## src/rtl/msdf_to_bin_op_pkg.sv

```systemverilog
// msdf_to_bin_op_pkg
//   Shared definitions for the MSDF-to-binary converter:
//   - the signed-digit encodings (digit value = bit1 - bit0)
//   - the converter FSM state encoding
//   - clog2(), used to size the digit counter so it can hold P
package msdf_to_bin_op_pkg;

   localparam logic [1:0] DIG_POS = 2'b10;   // +1
   localparam logic [1:0] DIG_NEG = 2'b01;   // -1

   typedef enum logic [1:0] {
      ST_ACCUM = 2'd0,   // taking digits from upstream
      ST_PAD   = 2'd1,   // inserting zero digits after an early last
      ST_HOLD  = 2'd2    // presenting the word until downstream takes it
   } state_t;

   // Smallest r with 2**r >= v (returns at least 1 so a counter is never 0 bits).
   function automatic int clog2(input int unsigned v);
      int r;
      r = 1;
      for (int i = 1; i < 32; i++) begin
         if ((32'd1 << r) < v) r = i + 1;
      end
      return r;
   endfunction

endpackage

```

## src/rtl/msdf_otf_conv.sv

```systemverilog
// msdf_otf_conv
//   On-the-fly conversion of a signed-digit stream (MSD first) into a
//   two's-complement word. Keeps Q and QM = Q - 1 so every digit, including
//   -1, is absorbed by a shift and select; no carry chain in the digit path.
// Ports
//   clk    : clock, rising edge
//   rst    : synchronous active-high reset (Q = 0, QM = all ones)
//   ce     : absorb 'digit' this cycle
//   init   : restart a frame (same effect as reset, wins over ce)
//   digit  : signed digit, 10 = +1, 01 = -1, 00/11 = 0
//   q      : current converted value Q (P+1 bits)
module msdf_otf_conv
   import msdf_to_bin_op_pkg::*;
#(
   parameter int unsigned P = 16
) (
   input  logic         clk,
   input  logic         rst,
   input  logic         ce,
   input  logic         init,
   input  logic [1:0]   digit,
   output logic [P:0]   q
);

   logic [P:0] q_r;
   logic [P:0] qm_r;
   logic [P:0] q_nx;
   logic [P:0] qm_nx;

   // Each shift drops the MSB; the register width already bounds the result.
   always_comb begin
      q_nx  = q_r;
      qm_nx = qm_r;
      case (digit)
         DIG_POS: begin
            q_nx  = {q_r[P-1:0], 1'b1};
            qm_nx = {q_r[P-1:0], 1'b0};
         end
         DIG_NEG: begin
            q_nx  = {qm_r[P-1:0], 1'b1};
            qm_nx = {qm_r[P-1:0], 1'b0};
         end
         default: begin
            q_nx  = {q_r[P-1:0], 1'b0};
            qm_nx = {qm_r[P-1:0], 1'b1};
         end
      endcase
   end

   always_ff @(posedge clk) begin
      if (rst || init) begin
         q_r  <= '0;
         qm_r <= '1;
      end else if (ce) begin
         q_r  <= q_nx;
         qm_r <= qm_nx;
      end
   end

   assign q = q_r;

endmodule

```

## src/rtl/msdf_to_bin_op.sv

```systemverilog
// msdf_to_bin_op
//   Collects one MSDF frame (P digits, weight 2^-1 first) and hands it
//   downstream as a (P+1)-bit two's-complement integer Z = value * 2^P.
//   An early 'last' is completed with zero digits; a frame that reaches P
//   digits without 'last' is closed anyway and flagged with frame_err.
// Ports
//   clk, rst          : clock and synchronous active-high reset
//   dataInArray_0     : {last, digit[1:0]}
//   pValidArray_0     : upstream digit valid
//   readyArray_0      : digit accepted this cycle when valid (ACCUM only)
//   dataOutArray_0    : converted word (registered)
//   validArray_0      : converted word valid (registered)
//   nReadyArray_0     : downstream takes the word
//   frame_err         : word closed at digit P without last (with valid)
module msdf_to_bin_op
   import msdf_to_bin_op_pkg::*;
#(
   parameter int unsigned TARGET_PRECISION = 32'd16
) (
   input  logic                        clk,
   input  logic                        rst,
   input  logic [2:0]                  dataInArray_0,
   input  logic                        pValidArray_0,
   output logic                        readyArray_0,
   output logic [TARGET_PRECISION:0]   dataOutArray_0,
   output logic                        validArray_0,
   input  logic                        nReadyArray_0,
   output logic                        frame_err
);

   localparam int unsigned P  = TARGET_PRECISION;
   localparam int          CW = clog2(P + 1);
   localparam logic [CW-1:0] CNT_LAST = CW'(P - 1);

   state_t        state, state_nx;
   logic [CW-1:0] cnt, cnt_nx;
   logic          valid_r, valid_nx;
   logic          err_r, err_nx;
   logic          ce, init;
   logic [1:0]    digit;

   always_ff @(posedge clk) begin
      if (rst) begin
         state   <= ST_ACCUM;
         cnt     <= '0;
         valid_r <= 1'b0;
         err_r   <= 1'b0;
      end else begin
         state   <= state_nx;
         cnt     <= cnt_nx;
         valid_r <= valid_nx;
         err_r   <= err_nx;
      end
   end

   always_comb begin
      state_nx = state;
      cnt_nx   = cnt;
      valid_nx = valid_r;
      err_nx   = err_r;
      ce       = 1'b0;
      init     = 1'b0;
      digit    = 2'b00;
      case (state)
         ST_ACCUM: begin
            if (pValidArray_0) begin
               ce     = 1'b1;
               digit  = dataInArray_0[1:0];
               cnt_nx = cnt + 1'b1;
               if (cnt == CNT_LAST) begin
                  // Digit P closes the frame whether or not it carries last.
                  state_nx = ST_HOLD;
                  valid_nx = 1'b1;
                  err_nx   = ~dataInArray_0[2];
               end else if (dataInArray_0[2]) begin
                  state_nx = ST_PAD;
               end
            end
         end
         ST_PAD: begin
            // digit stays 00: shift in zeros until P digits are in.
            ce     = 1'b1;
            cnt_nx = cnt + 1'b1;
            if (cnt == CNT_LAST) begin
               state_nx = ST_HOLD;
               valid_nx = 1'b1;
            end
         end
         ST_HOLD: begin
            if (nReadyArray_0) begin
               state_nx = ST_ACCUM;
               init     = 1'b1;
               cnt_nx   = '0;
               valid_nx = 1'b0;
               err_nx   = 1'b0;
            end
         end
         default: state_nx = ST_ACCUM;
      endcase
   end

   msdf_otf_conv #(.P(P)) u_conv (
      .clk   (clk),
      .rst   (rst),
      .ce    (ce),
      .init  (init),
      .digit (digit),
      .q     (dataOutArray_0)
   );

   // Ready depends only on state, never on downstream.
   assign readyArray_0 = (state == ST_ACCUM) && !rst;
   assign validArray_0 = valid_r;
   assign frame_err    = err_r;

endmodule

```

## config.mk

```make
export PLATFORM = asap7
export DESIGN_NAME = msdf_to_bin_op
export DESIGN_NICKNAME = d
export VERILOG_FILES = /design/src/rtl/msdf_to_bin_op_pkg.sv /design/src/rtl/msdf_otf_conv.sv /design/src/rtl/msdf_to_bin_op.sv
export SDC_FILE = /design/constraint.sdc
export NUM_CORES = 1
export LEC_CHECK = 0
export BUFFER_PORTS_ARGS = -buffer_cell BUFx2_ASAP7_75t_R
export CAP_MARGIN = 20
export CORE_ASPECT_RATIO = 0.6
export CORE_MARGIN = 1
export CORE_UTILIZATION = 50
export CORNER = TC
export DETAILED_ROUTE_END_ITERATION = 10
export GPL_TIMING_DRIVEN = 1
export PLACE_DENSITY_LB_ADDON = 0.12
export SLEW_MARGIN = 30
export SYNTH_ARGS = -nofsm -noshare
export SYNTH_HDL_FRONTEND = slang
export SYNTH_SLANG_ARGS = --single-unit
```

## constraint.sdc

```tcl
# times in ps, capacitances in fF
create_clock -name clk -period 270 [get_ports clk]
set_clock_uncertainty 15 [all_clocks]
set_input_delay 27 -clock clk [delete_from_list [all_inputs] [get_ports clk]]
set_output_delay 27 -clock clk [all_outputs]
set_load 0.5 [all_outputs]
```

; ---- After elaboration in Yosys (flattened, before gate mapping)
; Index checks and enable logic that the tools add are counted.
[totals]
register_bits = 42
input_bits = 7
[classes]
n_addsub = 1
n_eq_ne = 10
n_mux = 24
bitwise_logic = 1
n_reduce_logical = 9
[ops]
columns = operator, n
row1 = case mux 17 bit (2 select lines), 1
row2 = case mux 16 bit (2 select lines), 1
row3 = case mux 5 bit (3 select lines), 1
row4 = 2-to-1 mux 2 bit, 7
row5 = 2-to-1 mux 5 bit, 2
row6 = 2-to-1 mux 1 bit, 8
row7 = "inequality test 2 bit, second input constant", 4
row8 = AND reduction 4 bit, 2
row9 = case mux 2 bit (3 select lines), 1
row10 = "adder 5 x 1 -> 5 bit, second input constant", 1
row11 = "equality test 5 x 4 -> 1 bit, second input constant", 1
row12 = "equality test 2 x 1 -> 1 bit, second input constant", 2
row13 = "equality test 2 bit, second input constant", 2
row14 = case mux 1 bit (2 select lines), 2
row15 = "inequality test 3 bit, second input constant", 1
row16 = case mux 1 bit (3 select lines), 1
row17 = AND reduction 3 bit, 1
row18 = nonzero test 3 bit, 1
row19 = zero test 2 bit, 1
row20 = nonzero test 2 bit, 1
row21 = logical AND 1 bit, 1
row22 = zero test 1 bit, 1
row23 = logical OR 1 bit, 1
row24 = inverter 1 bit, 1

; ---- Logic depth before layout (Yosys ltp)
; Gate-level depths: netlist (run 1).
[depth]
depth_word = 4
depth_mapped = 6

; ---- Cells and area by module
; Synthesis (run 1) repeated with hierarchy kept, for this count alone.
[unflattened]
cells_unflattened = 296
hier_area_um2 = 37.194
[modules_own_cells]
columns = module, n_inst, cells_each, area_per_inst_um2, seq_area_each_um2
row1 = msdf_otf_conv, 1, 238, 30.093, 9.623
row2 = msdf_to_bin_op, 1, 58, 7.100, 2.624

; ---- Worst setup path after synthesis (run 1)
; Ideal clock, no wire load.
[synth_timing]
kind = reg-to-reg
from = reg state[0]
to = reg cnt[2]
setup_time_ps = 20.3
arrival_time_ps = 206.7
required_time_ps = 234.7
slack_ps = 28.0
stages_incl_launch_ff = 6
n_path_buf = 1
period_less_slack_ps = 242.0
path_cell_list = DFFHQNx1 BUFx3 AO21x1 OA211x2 NAND2x1 AND3x1
[synth_between]
elab_chain_cells = 3
elab_cells_between_ends = 8
classes_between = 4 x eq/ne / 1 x mux / 3 x reduce/logical
[synth_lines]
columns = item, line_no
row1 = "start, declared", msdf_to_bin_op.sv:35  ; state_t state, state_nx;
row2 = "start signal, assigned", msdf_to_bin_op.sv:49  ; state <= state_nx;
row3 = "equality test 2 bit, or another cell as far along", msdf_to_bin_op.sv:64  ; case (state)
row4 = inequality test 2 bit (no source line) or nonzero test 3 bit (tied branches), n/a
row5 = AND reduction 3 bit (no source line), n/a
row6 = "end signal, assigned", msdf_to_bin_op.sv:50  ; cnt <= cnt_nx;
row7 = "end, declared", msdf_to_bin_op.sv:36  ; logic [CW-1:0] cnt, cnt_nx;
; Parallel ways exist; a longest one is shown, timed or not.
; A chain may end at the register's enable or synchronous reset.

; ---- Worst setup path in the final report (run 1)
[layout_timing]
from = reg state[1]
to = out readyArray_0
[layout_between]
elab_chain_cells = 2
[layout_lines]
columns = item, line_no
row1 = zero test 2 bit, msdf_to_bin_op.sv:112  ; assign readyArray_0 = (state == ST_ACCUM) && !rst;
row2 = logical AND 1 bit, msdf_to_bin_op.sv:112
row3 = "end, declared", msdf_to_bin_op.sv:24  ; output logic readyArray_0,
; No other way between the ends.

==> results of run 1 <==
-- worst reg2reg max path, stage delays in order (launching register included) --
cell and delay, ps:
DFFHQNx1 57, BUFx3 23, NAND3x1 11, OR3x2 44
BUFx6f 28, AND3x1 22, OR5x1 45
-- final cells by class --
class	count	area, um^2	share of cell area
Multi-Input combinational cell	218	22.44	0.5178
Sequential cell	42	12.25	0.2826
Inverter	45	2.012	0.04643
Tap cell	50	1.458	0.03365
Clock buffer	8	0.9040	0.02086
Timing Repair Buffer	51	4.272	0.09859
-- flip-flops by register name (all words and copies together) (netlist names) --
name	flops
cnt	5
u_conv.qm_r	16
u_conv.q	17
state	2
frame_err	1
validArray_0	1
-- power by group through the flow --
stage	Sequential [mW]	Clock (mW)	Combinational, mW
after global routing	0.217	0.128	0.115
final	0.216	0.120	0.109
after CTS	0.216	0.123	0.108
after floorplan	0.222	0	0.0881
after global placement	0.224	0	0.107
after detailed placement	0.224	0	0.107
-- cell usage after synthesis, drive strengths merged --
library cell and n:
XNOR2 1, OR5 2, OR4 15, DFFHQN 42, OA21 35, BUF 27, AOI211 1, OA211 6
OR3 3, AO21 51, OR2 4, AND2 4, OAI21 2, AOI221 15, AND4 3, AOI21 1
NAND3 1, INV 45, NAND2 19, AND5 1, AND3 17, NOR2 37
-- worst paths after layout --
| kind | end | cells past startpoint |
|---|---|---|
| min reg2reg | cnt[0]$_SDFFE_PP0P_ | 1 |
| max reg2reg | u_conv.qm_r[15]$_SDFFE_PP1P_ | 6 |
| min | cnt[0]$_SDFFE_PP0P_ | 3 |
| max | readyArray_0 | 4 |
-- cell families (layout without fill, tap and decap cells) --
logic type / after synthesis / after routing / synth area share
AO/OA/AOI/OAI: 111 / 111 / 0.3160
flip-flops: 42 / 42 / 0.3141
XOR/XNOR: 1 / 1 / 0.004488
AND/OR/NAND/NOR: 106 / 106 / 0.2550
buffers and inverters: 72 / 104 / 0.1103
-- repair_timing --
action	in CTS	in global routing
setup endpoints to repair	0	1
hold endpoints to repair	4	0
hold buffers	3	0
gates resized for setup	0	0
setup buffers	0	2
-- metrics by stage --
stage / cell area [um^2] / total power, mW
3_3_place_gp: 42.03 / 0.3306
3_5_place_dp: 42.03 / 0.3307
6_report: 43.33 / 0.4453
5_1_grt: 43.33 / 0.4599
2_1_floorplan: 38.99 / 0.3101
4_1_cts: 43.16 / 0.4472
-- metal layers --
metal  GRT usage  up-vias
M2        0.2200     1519
M4       0.02805       20
M7             0        -
M6             0        0
M3        0.1279      153
M1             -     1198
M5       0.01937        0
==> metrics.txt, run 1 <==
# TYPE chip_impl_metric gauge
chip_impl_metric{name="yosysSeqAreaShare",unit=""} 0.3141
chip_impl_metric{name="ys_seq_elements",unit=""} 42
chip_impl_metric{name="power.share.sequential",unit=""} 0.485
chip_impl_metric{name="first_pass_grt_wire_length",unit="mm"} 1.216
chip_impl_metric{name="post-dp-hpwl",unit="um"} 513.7
chip_impl_info{name="timing.critical_path.from",value="state[1]$_SDFFE_PP0P_"} 1
chip_impl_metric{name="globalRouteTotalUtil",unit=""} 0.08083
chip_impl_metric{name="cts.path.max_buffers",unit=""} 2
chip_impl_info{name="cts_root_buffer_type",value="BUFx4"} 1
chip_impl_metric{name="number_of_fill_cells_in_the_layout",unit=""} 422
chip_impl_metric{name="m3WireLength",unit="um"} 297
chip_impl_metric{name="drc",unit=""} 0
chip_impl_metric{name="tightestPinTransition",unit="ps"} 67.87
chip_impl_info{name="timing.critical_path.from_type",value="flip-flop"} 1
chip_impl_info{name="cts_tree",value="built"} 1
chip_impl_metric{name="dieArea",unit="um^2"} 118.4
chip_impl_metric{name="critical_path_required",unit="ps"} 228
chip_impl_metric{name="antenna_cells_inserted",unit=""} 0
chip_impl_info{name="timing.hold.worst.start",value="rst"} 1
chip_impl_metric{name="io-pin-count",unit=""} 27
chip_impl_metric{name="gr-total-overflow",unit=""} 0
chip_impl_metric{name="number_of_pins_with_negative_max_slew_slack_in_the_final_report",unit=""} 0
chip_impl_metric{name="comb_power_share",unit=""} 0.245
chip_impl_metric{name="timing.max_slew.rel_slack",unit=""} 0.7879
chip_impl_metric{name="avgRoutedWirePerCell",unit="um"} 1.802
chip_impl_metric{name="yosys.cell_types.count",unit=""} 28
chip_impl_metric{name="wl_m4",unit="um"} 70
chip_impl_metric{name="internal_power",unit="uW"} 318.2
chip_impl_metric{name="final_min_period_over_clock_period",unit=""} 0.9355
chip_impl_info{name="layout.cells.most_common_list",value="51 x AO21x1, 44 x INVx1, 42 x DFFHQNx1"} 1
chip_impl_info{name="layout_commonest_cell",value="AO21x1"} 1
chip_impl_metric{name="grt_start_max_net_pins",unit=""} 31
chip_impl_metric{name="vdd.ir_drop.worst",unit="uV"} 2246
chip_impl_metric{name="first_iter_violations",unit=""} 60
chip_impl_metric{name="worstPathArrival",unit="ps"} 211
chip_impl_metric{name="detailedRoute.firstPassIterationCount",unit=""} 3
chip_impl_info{name="rr_startpoint",value="state[0]$_SDFFE_PP0P_"} 1
chip_impl_info{name="synthDominantAreaCellType",value="DFFHQNx1"} 1
chip_impl_metric{name="first_global_vias",unit=""} 2554
chip_impl_info{name="timing.critical_path.cells",value="BUFx3 -> NAND2x1 -> NOR2x1 -> BUFx2"} 1
chip_impl_metric{name="height_of_the_die",unit="um"} 8.839
chip_impl_metric{name="dieWidth",unit="um"} 13.40
chip_impl_metric{name="clk_transition_reported_paths",unit="ps"} 25
chip_impl_info{name="highest-signal-layer",value="M5"} 1
chip_impl_metric{name="fp.coreArea",unit="um^2"} 76.55
chip_impl_metric{name="synth_fp_nets",unit=""} 339
chip_impl_metric{name="final_period_minus_worst_setup_slack",unit="ps"} 252.6
chip_impl_metric{name="rows",unit=""} 25
chip_impl_metric{name="post_detailed_route_via_to_cell_ratio",unit=""} 6.981
chip_impl_metric{name="worst_hold_slack",unit="ps"} 2.686
chip_impl_metric{name="dr_total_vias",unit=""} 2890
chip_impl_metric{name="layout.core_utilization",unit=""} 0.5661
chip_impl_metric{name="syn_avg_cell_area",unit="um^2"} 0.1174
chip_impl_info{name="grt_setup_unrepaired",value="no"} 1
chip_impl_metric{name="power_switching_share",unit=""} 0.2854
chip_impl_metric{name="start_util",unit=""} 0.5093
chip_impl_metric{name="worstPathBufferInverterCount",unit=""} 2
chip_impl_metric{name="timing.final.setup_violations",unit=""} 0
chip_impl_metric{name="yosysWarningCount",unit=""} 1
chip_impl_metric{name="proportion_of_layout_cells_with_a_drive_suffix_above_1",unit=""} 0.3049
chip_impl_metric{name="clkPwrFrac",unit=""} 0.270
chip_impl_metric{name="synthesis.instances",unit=""} 332
chip_impl_metric{name="pwr_density",unit="mW/mm^2"} 10280
chip_impl_info{name="critical_path_class",value="reg2out"} 1
chip_impl_metric{name="cap_viol_max_count",unit=""} 0
chip_impl_metric{name="reg2reg_slack",unit="ps"} 18
chip_impl_info{name="cp-end-kind",value="primary output"} 1
chip_impl_info{name="hold_path_class",value="in2reg"} 1
chip_impl_info{name="result_of_the_run",value="finished, final reports clean"} 1
chip_impl_metric{name="hold_violations",unit=""} 0
chip_impl_metric{name="synth.cell_area",unit="um^2"} 38.99
chip_impl_info{name="crit_family",value="flip-flops"} 1
chip_impl_metric{name="antenna_left",unit=""} 0
chip_impl_metric{name="place.gp.congestion",unit=""} 0.5424
chip_impl_info{name="yosys-top-cells-area",value="DFFHQNx1 31%, AO21x1 11%, OA21x2 9.2%"} 1
chip_impl_metric{name="clkLatencyLatePin",unit="ps"} 57
chip_impl_metric{name="postLayoutSetupSlackWorst",unit="ps"} 17.42
chip_impl_metric{name="maximum_fanout_along_the_worst_path",unit=""} 7
chip_impl_metric{name="numPlacedInstances",unit=""} 401
chip_impl_metric{name="area_growth",unit="%"} 11.14
chip_impl_metric{name="place_ws",unit="ps"} 11.88
chip_impl_metric{name="number_of_buffers_created_by_cts",unit=""} 5
chip_impl_metric{name="ctsHtreeMaxLevel",unit=""} 2
chip_impl_metric{name="clkSinkCount",unit=""} 42
chip_impl_info{name="crit_slowest_cell",value="DFFHQNx1"} 1
chip_impl_metric{name="layout.cells.non_filler",unit=""} 414
chip_impl_metric{name="synth_top_area_share",unit=""} 0.3141
chip_impl_metric{name="detail_route.wirelength.m2",unit="um"} 365
chip_impl_metric{name="fmax",unit="MHz"} 3959
chip_impl_metric{name="p_leak",unit="nW"} 35.94
chip_impl_metric{name="power_switching",unit="uW"} 127.1
chip_impl_metric{name="setup_tns",unit="ps"} 0
chip_impl_metric{name="design.final.nets",unit=""} 370
chip_impl_metric{name="portBuffers",unit=""} 26
chip_impl_metric{name="crit_path_max_incr_delay",unit="ps"} 64
chip_impl_metric{name="route.final.wire_length",unit="um"} 746
Power figures use the tool's default switching activity.
==> inputs of run 2 (changes only) <==
--- a/config.mk
+++ b/config.mk
@@ -5,13 +5,13 @@
 export SDC_FILE = /design/constraint.sdc
 export NUM_CORES = 1
 export LEC_CHECK = 0
-export BUFFER_PORTS_ARGS = -buffer_cell BUFx2_ASAP7_75t_R
 export CAP_MARGIN = 20
 export CORE_ASPECT_RATIO = 0.6
 export CORE_MARGIN = 1
 export CORE_UTILIZATION = 50
 export CORNER = TC
 export DETAILED_ROUTE_END_ITERATION = 10
+export DONT_BUFFER_PORTS = 1
 export GPL_TIMING_DRIVEN = 1
 export PLACE_DENSITY_LB_ADDON = 0.12
 export SLEW_MARGIN = 30
==> run 2 against run 1 <==
Compared with the run above: sequential power about the same; highest routed layer unchanged; clock power down 18%; first-iteration DRC count up 27%.
==> metrics.txt, run 2 (synthesis results as in run 1) <==
# TYPE chip_impl_metric gauge
chip_impl_metric{name="ctsHtreeMaxLevel",unit=""} 2
chip_impl_info{name="cts_root_buffer_type",value="BUFx4"} 1
chip_impl_metric{name="maximum_fanout_along_the_worst_path",unit=""} 30
chip_impl_metric{name="postCtsSetupBuffers",unit=""} 0
chip_impl_metric{name="setup_tns",unit="ps"} 0
chip_impl_info{name="grt_setup_unrepaired",value="no"} 1
chip_impl_metric{name="first_global_vias",unit=""} 2650
chip_impl_metric{name="post-dp-hpwl",unit="um"} 499.4
chip_impl_metric{name="clk_transition_reported_paths",unit="ps"} 23
chip_impl_metric{name="postLayoutSetupSlackWorst",unit="ps"} 8.011
chip_impl_info{name="highest-signal-layer",value="M5"} 1
chip_impl_metric{name="proportion_of_layout_cells_with_a_drive_suffix_above_1",unit=""} 0.2559
chip_impl_metric{name="final_min_period_over_clock_period",unit=""} 0.9703
chip_impl_metric{name="number_of_pins_with_negative_max_slew_slack_in_the_final_report",unit=""} 0
chip_impl_metric{name="antenna_left",unit=""} 0
chip_impl_metric{name="globalRouteTotalUtil",unit=""} 0.08399
chip_impl_metric{name="hold_violations",unit=""} 0
chip_impl_metric{name="crit_path_max_incr_delay",unit="ps"} 61
chip_impl_metric{name="final_period_minus_worst_setup_slack",unit="ps"} 262.0
chip_impl_metric{name="portBuffers",unit=""} 0
chip_impl_metric{name="fmax",unit="MHz"} 3817
chip_impl_metric{name="wl_m4",unit="um"} 75
chip_impl_info{name="timing.critical_path.cells",value="BUFx3 -> INVx4 -> AND2x4 -> OA21x2 -> OR5x1"} 1
chip_impl_metric{name="number_of_buffers_created_by_cts",unit=""} 5
chip_impl_metric{name="dieArea",unit="um^2"} 118.4
chip_impl_metric{name="dr_total_vias",unit=""} 2829
chip_impl_metric{name="timing.final.setup_violations",unit=""} 0
chip_impl_metric{name="cts.path.max_buffers",unit=""} 2
chip_impl_info{name="result_of_the_run",value="finished, final reports clean"} 1
chip_impl_info{name="layout_commonest_cell",value="AO21x1"} 1
chip_impl_metric{name="place_ws",unit="ps"} 11.66
chip_impl_metric{name="timing.max_slew.rel_slack",unit=""} 0.5681
chip_impl_metric{name="detail_route.wirelength.m2",unit="um"} 354
chip_impl_metric{name="dieWidth",unit="um"} 13.40
chip_impl_metric{name="p_leak",unit="nW"} 33.24
chip_impl_metric{name="gr-total-overflow",unit=""} 0
chip_impl_metric{name="vdd.ir_drop.worst",unit="uV"} 2549
chip_impl_info{name="cp-end-kind",value="flip-flop"} 1
chip_impl_metric{name="first_iter_violations",unit=""} 76
chip_impl_metric{name="total_power",unit="uW"} 415.9
chip_impl_info{name="timing.critical_path.from_type",value="flip-flop"} 1
chip_impl_info{name="critical_path_class",value="reg2reg"} 1
chip_impl_metric{name="area_growth",unit="%"} 6.021
chip_impl_metric{name="start_util",unit=""} 0.5093
chip_impl_metric{name="critical_path_required",unit="ps"} 307
chip_impl_metric{name="detailedRoute.firstPassIterationCount",unit=""} 3
chip_impl_metric{name="fp.coreArea",unit="um^2"} 76.55
chip_impl_metric{name="design.final.nets",unit=""} 347
chip_impl_metric{name="worstPathArrival",unit="ps"} 299
chip_impl_metric{name="largest_register_ff_count",unit=""} 17
chip_impl_metric{name="cap_viol_max_count",unit=""} 0
chip_impl_metric{name="drc",unit=""} 0
chip_impl_metric{name="place.gp.congestion",unit=""} 0.5449
chip_impl_metric{name="pwr_density",unit="mW/mm^2"} 10060
chip_impl_metric{name="io-pin-count",unit=""} 27
chip_impl_metric{name="tightestPinTransition",unit="ps"} 138.2
chip_impl_metric{name="rows",unit=""} 25
chip_impl_metric{name="clkSinkCount",unit=""} 42
chip_impl_info{name="crit_slowest_cell",value="DFFHQNx1"} 1
chip_impl_metric{name="m3WireLength",unit="um"} 330
chip_impl_metric{name="avgRoutedWirePerCell",unit="um"} 1.982
chip_impl_metric{name="first_pass_grt_wire_length",unit="mm"} 1.262
chip_impl_metric{name="height_of_the_die",unit="um"} 8.839
chip_impl_metric{name="route.final.wire_length",unit="um"} 773
chip_impl_metric{name="worst_hold_slack",unit="ps"} 1.473
chip_impl_info{name="cts_tree",value="built"} 1
chip_impl_metric{name="grt_start_max_net_pins",unit=""} 37
chip_impl_metric{name="clkLatencyLatePin",unit="ps"} 57
chip_impl_info{name="hold_path_class",value="in2reg"} 1
chip_impl_info{name="layout.cells.most_common_list",value="51 x AO21x1, 44 x INVx1, 42 x DFFHQNx1"} 1
chip_impl_metric{name="post_detailed_route_via_to_cell_ratio",unit=""} 7.254
chip_impl_metric{name="antenna_cells_inserted",unit=""} 0
==> run 2: cell count changes in the layout (fill, tap and decap cells not counted), sizes merged <==
cell,previous run,this run
BUF,59,35
==> run 2: cell type report <==
class	instances	area (um^2)
tap	50	1.458
clock buffer	7	0.6561
multi-input combinational	218	22.44
fill	435	35.21
inverter	45	2.012
sequential	42	12.25
timing repair buffer	28	2.522
==> run 2: power by group <==
part           leakage, nW  internal, mW  switching (mW)  total, mW
registers             9.38         0.201          0.0147      0.216
clock network        0.733        0.0410          0.0578     0.0988
logic                 23.1        0.0518          0.0491      0.101
total                 33.2         0.294           0.122      0.416
==> run 2: critical path, delay by kind of cell, from the launching register on <==
| family | cells | cell delay, ps |
|---|---|---|
| and+or+nand+nor | 2 | 88 |
| buffers and inverters | 2 | 58 |
| DFF | 1 | 61 |
| AOI/OAI and AO/OA | 1 | 31 |
==> run 2: timing repair <==
action,in CTS,in global routing
hold endpoints to repair,41,0
resized for setup,0,0
hold buffers,11,0
==> run 2: metrics by stage <==
step	cells	cell area, um^2	utilization
floorplan	332	38.99	-
global placement	372	39.88	0.5210
detailed placement	372	39.88	0.5210
CTS	390	41.33	0.5400
global route	390	41.33	0.5400
finish	390	41.33	0.5400
==> run 2: path summary, 6_finish.rpt <==
check,depth (start not counted),endpoint,startpoint,slack (ps)
setup reg to reg,5,u_conv.qm_r[15]$_SDFFE_PP1P_,state[1]$_SDFFE_PP0P_,8
setup / recovery,5,u_conv.qm_r[15]$_SDFFE_PP1P_,state[1]$_SDFFE_PP0P_,8
hold reg to reg,2,validArray_0$_SDFFE_PP0P_,validArray_0$_SDFFE_PP0P_,51
hold / removal,3,u_conv.q[14]$_SDFFE_PP0P_,pValidArray_0,1
==> run 2: routing by layer <==
metal | track usage | vias up
M6 | 0 | 0
M2 | 0.2087 | 1509
M1 | - | 1150
M4 | 0.03548 | 20
M7 | 0 | -
M3 | 0.1489 | 150
M5 | 0.01572 | 0
==> inputs of run 3 (changes only) <==
--- a/config.mk
+++ b/config.mk
@@ -6,7 +6,7 @@
 export NUM_CORES = 1
 export LEC_CHECK = 0
 export CAP_MARGIN = 20
-export CORE_ASPECT_RATIO = 0.6
+export CORE_ASPECT_RATIO = 1.5
 export CORE_MARGIN = 1
 export CORE_UTILIZATION = 50
 export CORNER = TC
==> constraint.sdc (replaced) <==
# times in ps, capacitances in fF
create_clock -name clk -period 220 [get_ports clk]
set_clock_uncertainty 15 [all_clocks]
set_input_delay 22 -clock clk [delete_from_list [all_inputs] [get_ports clk]]
set_output_delay 22 -clock clk [all_outputs]
set_load 0.5 [all_outputs]
==> run 3 against run 2 <==
Compared with the run above: the flow now finishes with violations (setup timing); flip-flop and latch count is the same; worst setup slack worse by 34 ps; via count increased by 8.3%; global-route usage increased by 0.14 points; first-iteration DRC count fell by 51%; non-clock buffer count rose by 36; critical path depth unchanged; clock power is 34% higher; sequential power rose by 22%; wire length grew 9.4%; register-to-register slack worse by 34 ps; combinational power grew 38%; critical path type unchanged; largest power group unchanged.
==> metrics.txt, run 3 (synthesis results as in run 1) <==
# TYPE chip_impl_metric gauge
chip_impl_metric{name="first_global_vias",unit=""} 2819
chip_impl_metric{name="pwr_density",unit="mW/mm^2"} 11500
chip_impl_metric{name="postLayoutSetupSlackWorst",unit="ps"} -26.35
chip_impl_metric{name="fmax",unit="MHz"} 4059
chip_impl_metric{name="hold_violations",unit=""} 0
chip_impl_metric{name="number_of_fill_cells_in_the_layout",unit=""} 425
chip_impl_metric{name="rr_worst_depth",unit=""} 5
chip_impl_metric{name="worst_hold_slack",unit="ps"} 2.785
chip_impl_metric{name="ctsHtreeMaxLevel",unit=""} 2
chip_impl_metric{name="fp.coreArea",unit="um^2"} 75.63
chip_impl_info{name="crit_slowest_cell",value="DFFHQNx1"} 1
chip_impl_metric{name="timing.max_slew.rel_slack",unit=""} 0.6008
chip_impl_metric{name="area_growth",unit="%"} 19.37
chip_impl_metric{name="first_iter_violations",unit=""} 37
chip_impl_metric{name="clk_transition_reported_paths",unit="ps"} 40
chip_impl_info{name="hold_path_class",value="in2reg"} 1
chip_impl_info{name="result_of_the_run",value="finished with violations"} 1
chip_impl_metric{name="portBuffers",unit=""} 0
chip_impl_metric{name="detailedRoute.firstPassIterationCount",unit=""} 2
chip_impl_metric{name="antenna_left",unit=""} 0
chip_impl_metric{name="maximum_fanout_along_the_worst_path",unit=""} 7
chip_impl_metric{name="gr-total-overflow",unit=""} 0
chip_impl_info{name="layout.cells.most_common_list",value="51 x AO21x1, 44 x INVx1, 42 x DFFHQNx1"} 1
chip_impl_info{name="timing.critical_path.cells",value="NAND3x1 -> OR3x2 -> BUFx6f -> AND3x1 -> OR5x1"} 1
chip_impl_info{name="grt_setup_unrepaired",value="yes"} 1
chip_impl_info{name="cts_root_buffer_type",value="BUFx2"} 1
chip_impl_metric{name="globalRouteTotalUtil",unit=""} 0.08540
chip_impl_metric{name="tightestPinTransition",unit="ps"} 127.7
chip_impl_metric{name="design.final.nets",unit=""} 383
chip_impl_info{name="failed_checks",value="setup timing"} 1
chip_impl_metric{name="timing.final.setup_violations",unit=""} 42
chip_impl_metric{name="avgRoutedWirePerCell",unit="um"} 1.859
chip_impl_info{name="regToRegEndpoint",value="u_conv.qm_r[15]$_SDFFE_PP1P_"} 1
chip_impl_metric{name="largest_register_ff_count",unit=""} 17
chip_impl_metric{name="dr_total_vias",unit=""} 3063
chip_impl_metric{name="place.gp.congestion",unit=""} 0.5422
chip_impl_metric{name="reg2reg_slack",unit="ps"} -26
chip_impl_metric{name="final_period_minus_worst_setup_slack",unit="ps"} 246.4
chip_impl_metric{name="cts.path.max_buffers",unit=""} 2
chip_impl_metric{name="number_of_pins_with_negative_max_slew_slack_in_the_final_report",unit=""} 0
chip_impl_info{name="layout_commonest_cell",value="AO21x1"} 1
chip_impl_metric{name="hold_depth",unit=""} 5
chip_impl_metric{name="m3WireLength",unit="um"} 448
chip_impl_metric{name="crit_path_max_incr_delay",unit="ps"} 76
chip_impl_metric{name="proportion_of_layout_cells_with_a_drive_suffix_above_1",unit=""} 0.3501
chip_impl_metric{name="clkSinkCount",unit=""} 42
chip_impl_info{name="cp-end-kind",value="flip-flop"} 1
chip_impl_metric{name="detail_route.wirelength.m2",unit="um"} 310
chip_impl_metric{name="start_util",unit=""} 0.5155
chip_impl_metric{name="number_of_buffers_created_by_cts",unit=""} 5
chip_impl_info{name="critical_path_class",value="reg2reg"} 1
chip_impl_metric{name="first_pass_grt_wire_length",unit="mm"} 1.300
chip_impl_metric{name="design_area",unit="um^2"} 46.54
chip_impl_metric{name="worstPathArrival",unit="ps"} 286
chip_impl_metric{name="clkLatencyLatePin",unit="ps"} 57
chip_impl_metric{name="post_detailed_route_via_to_cell_ratio",unit=""} 6.732
chip_impl_info{name="timing.critical_path.from_type",value="flip-flop"} 1
chip_impl_metric{name="route.final.wire_length",unit="um"} 846
chip_impl_metric{name="vdd.ir_drop.worst",unit="uV"} 3758
chip_impl_metric{name="p_leak",unit="nW"} 41.34
chip_impl_metric{name="final_min_period_over_clock_period",unit=""} 1.120
chip_impl_info{name="timing.hold.worst.start",value="rst"} 1
chip_impl_metric{name="io-pin-count",unit=""} 27
chip_impl_metric{name="rows",unit=""} 39
chip_impl_metric{name="drc",unit=""} 0
chip_impl_metric{name="grt_start_max_net_pins",unit=""} 38
chip_impl_metric{name="detailed_place.area",unit="um^2"} 42.59
chip_impl_metric{name="dieArea",unit="um^2"} 118.0
chip_impl_info{name="whs_endpoint",value="cnt[4]$_SDFFE_PP0P_"} 1
chip_impl_metric{name="antenna_cells_inserted",unit=""} 0
chip_impl_metric{name="place_ws",unit="ps"} -24.49
chip_impl_metric{name="wl_m4",unit="um"} 67
chip_impl_metric{name="cap_viol_max_count",unit=""} 0
chip_impl_info{name="rr_startpoint",value="state[0]$_SDFFE_PP0P_"} 1
chip_impl_metric{name="post-dp-hpwl",unit="um"} 524.3
chip_impl_info{name="cts_tree",value="built"} 1
chip_impl_metric{name="dieWidth",unit="um"} 9.209
chip_impl_metric{name="height_of_the_die",unit="um"} 12.81
chip_impl_metric{name="critical_path_required",unit="ps"} 260
-- run 3: cell types whose count changed in the layout (fill, tap and decap cells not counted), moves of 2 or more --
cell,delta
BUFx2,+18
BUFx4,-5
BUFx3,+9
NAND2x2,+7
BUFx4f,+2
BUFx6f,+11
NAND2x1,-7
-- run 3: layout make-up --
type / count / area, um^2 / share of cell area
multi-input cells: 218 / 22.91 / 0.4922
inverters: 45 / 2.041 / 0.04386
flip-flops and latches: 42 / 12.25 / 0.2632
well taps: 78 / 2.274 / 0.04887
clock buffers: 8 / 0.7582 / 0.01629
repair buffers: 64 / 6.313 / 0.1357
-- run 3: worst max-delay path by stage --
stage / startpoint / to / cells past startpoint
floorplan: state[0]$_SDFFE_PP0P_ / cnt[2]$_SDFFE_PP0P_ / 5
global placement: state[0]$_SDFFE_PP0P_ / cnt[2]$_SDFFE_PP0P_ / 5
global route: state[0]$_SDFFE_PP0P_ / u_conv.qm_r[13]$_SDFFE_PP1P_ / 5
finish: state[0]$_SDFFE_PP0P_ / u_conv.qm_r[15]$_SDFFE_PP1P_ / 5
CTS: state[0]$_SDFFE_PP0P_ / u_conv.q[16]$_SDFFE_PP0P_ / 5
detailed placement: state[0]$_SDFFE_PP0P_ / cnt[2]$_SDFFE_PP0P_ / 5
-- run 3: timing repair --
item | CTS | global route
pin swaps | 26 | 6
setup buffers | 4 | 0
resized for setup | 3 | 15
cloned | 2 | 1
hold buffers | 17 | 7
hold endpoints to repair | 42 | 39
endpoints found under the setup margin | 41 | 43
-- run 3: worst max-delay path, delay by kind of cell, from the launching register on --
kind	cells	cell delay (ps)
buf+inv	1	28
flops	1	76
simple gates	4	124
-- run 3: power by group --
group	switching [mW]	internal [mW]	total, mW
sequential	0.0181	0.246	0.264
clock	0.0770	0.0547	0.132
combinational	0.0656	0.0735	0.139
-- run 3: per-layer routing --
| metal | vias to the layer above | part of all wire | GRT usage |
|---|---|---|---|
| M7 | - | 0 | 0 |
| M6 | 0 | 0 | 0 |
| M5 | 0 | 0.024 | 0.02455 |
| M4 | 23 | 0.079 | 0.02361 |
| M3 | 150 | 0.53 | 0.1870 |
| M2 | 1666 | 0.37 | 0.1772 |
| M1 | 1224 | - | - |
-- run 3: through the flow --
stage / instances / util / TNS (ps) / power [mW]
global route: 455 / 0.6154 / -1101 / 0.5502
finish: 455 / 0.6154 / -856.9 / 0.5354
floorplan: 332 / - / -65.35 / 0.3815
detailed placement: 416 / 0.5631 / -507.9 / 0.3953
global placement: 416 / 0.5631 / -478.9 / 0.3948
CTS: 447 / 0.5986 / -733.8 / 0.5272
